## config.mk

```make
export PLATFORM = ihp-sg13g2
export DESIGN_NAME = imem_loader_flat
export DESIGN_NICKNAME = d
export VERILOG_FILES = /design/src/rtl/mips_pkg.sv /design/src/rtl/imem_loader_if.sv /design/src/rtl/byte_word_assembler.sv /design/src/rtl/imem_loader.sv /design/src/flat_wrapper.sv
export SDC_FILE = /design/constraint.sdc
export NUM_CORES = 1
export LEC_CHECK = 0
export BUFFER_PORTS_ARGS = -buffer_cell sg13g2_buf_4
export CORE_ASPECT_RATIO = 0.5
export CORE_MARGIN = 20
export CORE_UTILIZATION = 51
export DETAILED_ROUTE_END_ITERATION = 8
export GPL_TIMING_DRIVEN = 0
export PLACE_DENSITY = 0.73
export SETUP_SLACK_MARGIN = 0.2
export SYNTH_ARGS = -nofsm -noshare
export SYNTH_HDL_FRONTEND = slang
export SYNTH_HIERARCHICAL = 1
export SYNTH_SLANG_ARGS = --single-unit
```

## constraint.sdc

```tcl
create_clock -name clk -period 3.9 [get_ports clk]
set_input_delay 0.39 -clock clk [delete_from_list [all_inputs] [get_ports clk]]
set_output_delay 0.39 -clock clk [all_outputs]
set_load 0.05 [all_outputs]
```

## src/rtl/mips_pkg.sv

```systemverilog
// Shared types and widths for the boot-time instruction loader.
// Imported by the loader, its byte assembler and the host interface.
package mips_pkg;

  localparam int INSTR_W     = 32;
  localparam int BYTE_W      = 8;
  localparam int WADDR_SHIFT = 2;

  typedef enum logic [2:0] {
    S_HDR0,
    S_HDR1,
    S_DATA,
    S_CSUM,
    S_DONE,
    S_ERR
  } ld_state_e;

endpackage

```

## src/rtl/imem_loader_if.sv

```systemverilog
// Host byte link (valid/ready) plus the instruction-memory write port.
// master = host/memory side, slave = loader side.
interface imem_loader_if;
  import mips_pkg::*;

  logic               rx_valid;
  logic [BYTE_W-1:0]  rx_byte;
  logic               rx_ready;
  logic               imem_we;
  logic [INSTR_W-1:0] imem_addr;
  logic [INSTR_W-1:0] imem_wdata;

  modport master (
    output rx_valid,
    output rx_byte,
    input  rx_ready,
    input  imem_we,
    input  imem_addr,
    input  imem_wdata
  );

  modport slave (
    input  rx_valid,
    input  rx_byte,
    output rx_ready,
    output imem_we,
    output imem_addr,
    output imem_wdata
  );

endinterface

```

## src/rtl/byte_word_assembler.sv

```systemverilog
// Packs four MSB-first bytes into a word; word_valid_o pulses one cycle
// after the fourth byte, holding the finished word until the next one.
module byte_word_assembler
  import mips_pkg::*;
(
  input  logic               clk,
  input  logic               rst_n,
  input  logic               clr_i,
  input  logic               byte_valid_i,
  input  logic [BYTE_W-1:0]  byte_i,
  output logic               word_done_o,
  output logic               word_valid_o,
  output logic [INSTR_W-1:0] word_o
);

  logic [1:0]               idx_q, idx_d;
  logic [INSTR_W-BYTE_W-1:0] sh_q, sh_d;
  logic [INSTR_W-1:0]       word_q, word_d;
  logic                     vld_q, vld_d;

  assign word_done_o = byte_valid_i && (idx_q == 2'd3);

  always_comb begin
    idx_d  = idx_q;
    sh_d   = sh_q;
    word_d = word_q;
    vld_d  = 1'b0;
    if (clr_i) begin
      idx_d  = '0;
      sh_d   = '0;
      word_d = '0;
    end else if (byte_valid_i) begin
      idx_d = idx_q + 2'd1;
      sh_d  = {sh_q[INSTR_W-2*BYTE_W-1:0], byte_i};
      if (word_done_o) begin
        word_d = {sh_q, byte_i};
        vld_d  = 1'b1;
      end
    end
  end

  always_ff @(posedge clk or negedge rst_n) begin
    if (!rst_n) begin
      idx_q  <= '0;
      sh_q   <= '0;
      word_q <= '0;
      vld_q  <= 1'b0;
    end else begin
      idx_q  <= idx_d;
      sh_q   <= sh_d;
      word_q <= word_d;
      vld_q  <= vld_d;
    end
  end

  assign word_valid_o = vld_q;
  assign word_o       = word_q;

endmodule

```

## src/rtl/imem_loader.sv

```systemverilog
// Boot loader: parses count/data/checksum byte stream, writes IMEM,
// and keeps the CPU held until a verified image is in place.
module imem_loader
  import mips_pkg::*;
#(
  parameter int unsigned        IMEM_WORDS = 256,
  parameter logic [INSTR_W-1:0] BASE_ADDR  = 32'h0000_0000
) (
  input  logic         clk,
  input  logic         rst_n,
  imem_loader_if.slave bus,
  input  logic         reload,
  output logic         cpu_hold,
  output logic         load_done,
  output logic         load_err
);

  ld_state_e state_q, state_d;

  logic [BYTE_W-1:0]  cnt_hi_q, cnt_hi_d;
  logic [BYTE_W-1:0]  csum_q, csum_d;
  logic [15:0]        cnt_q, cnt_d;
  logic [15:0]        wcnt_q, wcnt_d;
  logic [INSTR_W-1:0] addr_q, addr_d;
  logic               rdy_q, rdy_d;
  logic               hold_q, hold_d;
  logic               done_q, done_d;
  logic               err_q, err_d;

  logic               fire;
  logic               asm_clr;
  logic               asm_push;
  logic               word_done;
  logic               word_valid;
  logic [INSTR_W-1:0] word;
  logic [15:0]        n_hdr;

  assign fire     = bus.rx_valid && rdy_q;
  assign n_hdr    = {cnt_hi_q, bus.rx_byte};
  assign asm_push = fire && (state_q == S_DATA);

  byte_word_assembler u_asm (
    .clk          (clk),
    .rst_n        (rst_n),
    .clr_i        (asm_clr),
    .byte_valid_i (asm_push),
    .byte_i       (bus.rx_byte),
    .word_done_o  (word_done),
    .word_valid_o (word_valid),
    .word_o       (word)
  );

  always_comb begin
    state_d  = state_q;
    cnt_hi_d = cnt_hi_q;
    csum_d   = csum_q;
    cnt_d    = cnt_q;
    wcnt_d   = wcnt_q;
    addr_d   = addr_q;
    hold_d   = hold_q;
    done_d   = done_q;
    err_d    = err_q;
    asm_clr  = 1'b0;
    unique case (state_q)
      S_HDR0: begin
        if (fire) begin
          cnt_hi_d = bus.rx_byte;
          csum_d   = csum_q ^ bus.rx_byte;
          state_d  = S_HDR1;
        end
      end
      S_HDR1: begin
        if (fire) begin
          cnt_d  = n_hdr;
          csum_d = csum_q ^ bus.rx_byte;
          if (32'(n_hdr) > IMEM_WORDS) begin
            state_d = S_ERR;
            err_d   = 1'b1;
          end else if (n_hdr == 16'd0) begin
            state_d = S_CSUM;
          end else begin
            state_d = S_DATA;
          end
        end
      end
      S_DATA: begin
        if (fire) begin
          csum_d = csum_q ^ bus.rx_byte;
          if (word_done) begin
            addr_d = BASE_ADDR
                   + (32'(wcnt_q) << WADDR_SHIFT);
            wcnt_d = wcnt_q + 16'd1;
            if (wcnt_q + 16'd1 == cnt_q)
              state_d = S_CSUM;
          end
        end
      end
      S_CSUM: begin
        if (fire) begin
          if (bus.rx_byte == csum_q) begin
            state_d = S_DONE;
            done_d  = 1'b1;
            hold_d  = 1'b0;
          end else begin
            state_d = S_ERR;
            err_d   = 1'b1;
          end
        end
      end
      S_DONE, S_ERR: begin
        // reload is only honoured once the load has finished either way
        if (reload) begin
          state_d  = S_HDR0;
          cnt_hi_d = '0;
          csum_d   = '0;
          cnt_d    = '0;
          wcnt_d   = '0;
          addr_d   = BASE_ADDR;
          hold_d   = 1'b1;
          done_d   = 1'b0;
          err_d    = 1'b0;
          asm_clr  = 1'b1;
        end
      end
      default: state_d = S_HDR0;
    endcase
    rdy_d = !((state_d == S_DONE) || (state_d == S_ERR));
  end

  always_ff @(posedge clk or negedge rst_n) begin
    if (!rst_n) begin
      state_q  <= S_HDR0;
      cnt_hi_q <= '0;
      csum_q   <= '0;
      cnt_q    <= '0;
      wcnt_q   <= '0;
      addr_q   <= BASE_ADDR;
      rdy_q    <= 1'b0;
      hold_q   <= 1'b1;
      done_q   <= 1'b0;
      err_q    <= 1'b0;
    end else begin
      state_q  <= state_d;
      cnt_hi_q <= cnt_hi_d;
      csum_q   <= csum_d;
      cnt_q    <= cnt_d;
      wcnt_q   <= wcnt_d;
      addr_q   <= addr_d;
      rdy_q    <= rdy_d;
      hold_q   <= hold_d;
      done_q   <= done_d;
      err_q    <= err_d;
    end
  end

  assign bus.rx_ready   = rdy_q;
  assign bus.imem_we    = word_valid;
  assign bus.imem_addr  = addr_q;
  assign bus.imem_wdata = word;
  assign cpu_hold       = hold_q;
  assign load_done      = done_q;
  assign load_err       = err_q;

endmodule

```

## src/flat_wrapper.sv

```systemverilog
// flat-port wrapper written by rule: the top's interface ports become plain ports
module imem_loader_flat import mips_pkg::*;
#(
  parameter int unsigned        IMEM_WORDS = 256,
  parameter logic [INSTR_W-1:0] BASE_ADDR  = 32'h0000_0000
)
  (clk, rst_n, reload, cpu_hold, load_done, load_err, bus_rx_valid, bus_rx_byte, bus_rx_ready, bus_imem_we, bus_imem_addr, bus_imem_wdata);
  imem_loader_if bus_i ();
  input  logic clk;
  input  logic rst_n;
  input  logic reload;
  output logic cpu_hold;
  output logic load_done;
  output logic load_err;
  input wire logic [$bits(bus_i.rx_valid)-1:0] bus_rx_valid;
  input wire logic [$bits(bus_i.rx_byte)-1:0] bus_rx_byte;
  output wire logic [$bits(bus_i.rx_ready)-1:0] bus_rx_ready;
  output wire logic [$bits(bus_i.imem_we)-1:0] bus_imem_we;
  output wire logic [$bits(bus_i.imem_addr)-1:0] bus_imem_addr;
  output wire logic [$bits(bus_i.imem_wdata)-1:0] bus_imem_wdata;
  assign bus_i.rx_valid = bus_rx_valid;
  assign bus_i.rx_byte = bus_rx_byte;
  assign bus_rx_ready = bus_i.rx_ready;
  assign bus_imem_we = bus_i.imem_we;
  assign bus_imem_addr = bus_i.imem_addr;
  assign bus_imem_wdata = bus_i.imem_wdata;
  imem_loader #(.IMEM_WORDS(IMEM_WORDS), .BASE_ADDR(BASE_ADDR)) u_core (.clk(clk), .rst_n(rst_n), .bus(bus_i), .reload(reload), .cpu_hold(cpu_hold), .load_done(load_done), .load_err(load_err));
endmodule
```

==> flow_summary.ini <==
[floorplan]
initial_core_util_pct = 52.4
tapCellCount = 0
total_number_of_placement_rows = 28
die-height_um = 149
die_width_um = 257
floorplan.io_pins = 81
design.die.area_um2 = 38200
core_um2 = 23000

[clock_tree]
cts_inserted_buffers = 49
ctsHoldBuffers = 0
cts_htree_levels = 5
cts_resized = 0
insertion_delay_ps = 370
clock_sink_count = 130
post-cts-setup-buffer-count = 0
clkTransAtPathRegs_ps = 20
max-clock-path-buffers = 3
tritoncts = built
cts_root_buf = buf_8

[synthesis]
syn_area_per_cell_um2 = 16.1
synth_cell_type_count = 36
postSynthRegisterBits = 130
synth_mux_area_share_pct = 0.905
synth-compound-area-share_pct = 13.2
synthDominantCellAreaShare_pct = 53.0
post_synthesis_simple_gate_area_fraction_pct = 22.5
post_synthesis_cell_count = 747
ys.warnings.count = 5
synth_largest_area_cell = dfrbpq_1
synth_xor_xnor_area_share_pct = 2.66
synth_comb_area_leader = simple AND/OR/NAND/NOR gates
netlist_top_cells_area = dfrbpq_1 53%, nand2_1 9.5%, o21ai_1 6.6%
synth_seq_area_share_pct = 53.0
syn-cell-area_um2 = 12000

[placed_design]
placedCellCount = 890
routabilityCongestion = 0.480
post-dp-hpwl_um = 18500
buffer_ports.inserted = 64

[global_route]
track_usage_pct = 8.73
grt_pass1_wl_um = 39200
grt.overflow.total = 0
vias_in_the_first_global_route = 5933
grt_antenna_before_repair = 0
grt_start_max_net_pins = 17

[timing]
setup_total_negative_slack_ps = 0
hold_violations = 0
worstMarginPinSlew_ps = 370
fmax_ghz = 0.399
final-max-slew-violation-count = 0
finalSetupViolations = 0
max_slew_margin_pct = 85.3
fanout_violations = 1
final_clock_period_utilization_by_the_worst_path_pct = 64.2
period_needed_ps = 2510
finalClockSkew_ps = 11.5
setup_repair_after_global_routing_missed_its_margin = false

[power]
power.ir.vdd_worst_mv = 6.42
pwr_density_cell_nw_per_um2 = 302
fin_total_pwr_uw = 4550
leakagePower_uw = 0.606

[routing]
vias = 5748
drc = 0
route.final.wire_length_um = 24800
drtIter0Drc = 321
number_of_detailed_routing_iterations_run_before_antenna_repair = 4
vias_per_cell = 6.11
antenna_violating_nets_post_route = 0
drt-wirelength-per-cell_um = 26.4

[final_layout]
area_growth_syn_to_layout_pct = 25.1
final_layout_size_suffix_gt1_share_pct = 16.4
instances_no_fill = 941
design.final.nets = 953
antennaDiodeCount = 0

[worst_setup_path]
critical_path.startpoint_type = register
critical_path.slowest_cell = nor2_1
cpPeakStageDelay_ps = 270
endpoint_kind = register
cp_data_required_time_ps = 4130
endpoint_arrival_time_on_the_critical_path_ps = 2740
timing_worst_setup_path_type = reg2reg
crit_path_frequent_cell = buf_1
crit_family = buffers and inverters
crit_path_cell_trace = nand3b_1 > nor2_1 > buf_8 > nand3_1 > buf_4 > inv_8 > buf_8 > buf_1 > and2_1 > buf_4 > buf_1 > nor2_1 > buf_2 > buf_1 > o21ai_1 > o21ai_1
number_of_buffers_and_inverters_on_the_critical_path = 9
worstPathMaxFanout = 8

[run_status]
failed_checks = max-fanout violations
status = finished, violations left

[job]
timing.max_cap.violations = 0

[hold_path]
hp-class = in2reg
[area by class of cell]
class / instances / area, µm²
fillers: 1132 / 7920
plain buffers: 79 / 800
tie cells: 16 / 116
repair buffers: 128 / 1390
clock inverters: 2 / 10.9
clock buffers: 49 / 1500
multi-input cells: 516 / 4720
flip-flops and latches: 130 / 6370
inverters: 21 / 127
[worst paths after layout]
kind	endpoint	slack, ps	cells after the start	from
worst max-delay path	u_core/wcnt_q[2]	1390	16	u_core/state_q[0]
worst min-delay path	u_core/u_asm/word_o[2]	210	3	bus_rx_byte[2]
worst max register to register	u_core/wcnt_q[2]	1390	16	u_core/state_q[0]
worst min register to register	u_core/cnt_q[3]	290	2	u_core/cnt_q[3]
max in group asynchronous	u_core/load_err	2900	4	rst_n
min in group asynchronous	u_core/u_asm/word_valid_o	370	2	rst_n
[cell usage after synthesis, drive strengths merged]
cell      n
a21oi    66
xnor2     9
or3       2
and2      6
nor2b     6
and4      3
mux2      6
nand2b   46
o21ai    87
nand3b    2
nand2   158
a221oi    2
and3      3
inv      21
a22oi     2
a21o      7
or4       2
or2       2
nor2     32
nand4    12
nand3    28
nor4     11
dfrbpq  130
buf      79
nor3     11
tielo     1
xor2     13
[stage by stage]
stage	worst slack, ps	utilization, %	hold slack (ps)	instance area (µm²)
2_1_floorplan	2190	-	263	12100
3_3_place_gp	1700	56.9	274	13100
3_5_place_dp	1210	58.9	279	13500
4_1_cts	1390	65.5	188	15000
5_1_grt	1210	65.5	199	15000
6_report	1390	65.5	209	15000
[sequential cells by signal, summed over array words and instances (netlist names)]
signal                     flops
u_core/u_asm/idx_q             2
u_core/u_asm/sh_q             24
u_core/load_err                1
u_core/state_q                 3
u_core/load_done               1
u_core/csum_q                  8
u_core/cpu_hold                1
u_core/wcnt_q                 16
u_core/cnt_q                  16
u_core/u_asm/word_o           32
u_core/bus.rx_ready            1
u_core/bus.imem_addr          16
u_core/cnt_hi_q                8
u_core/u_asm/word_valid_o      1
[kinds of logic after synthesis]
| group | Yosys count |
|---|---|
| simple gates | 324 |
| compound gates | 164 |
| flops | 130 |
| buf+inv | 100 |
| xor+xnor | 22 |
| mux | 6 |
| other cells | 1 |
[per-layer routing]
layer | wire length [µm] | track usage [%] | part of all wire (%) | vias to the layer above
Metal2 | 13500 | 22.3 | 54 | 2647
Metal3 | 10500 | 13.5 | 42 | 137
Metal4 | 806 | 0.0584 | 3.2 | 5
Metal1 | - | - | - | 2959
Metal5 | 62 | 0 | 0.25 | -
[tightest hold or removal path, cell delays in order]
cell	delay [ps]
buf_4	60
nand2_1	30
a21oi_1	50
[report_power, final]
part / internal (µW) / switching (µW) / total [µW]
logic: 264 / 389 / 654
registers: 2090 / 103 / 2190
clock network: 1210 / 491 / 1710
[cell usage in the layout, fill, tap and decap left out, drive strengths merged, types with 12 or more instances in the layout]
cell type and n:
nand2 158, o21ai 87, dfrbpq 130, nand4 12
inv 23, xor2 13, nand3 28, nor2 32
buf 256, tielo 16, nand2b 46, a21oi 66
(Power assumes the default switching activity.)
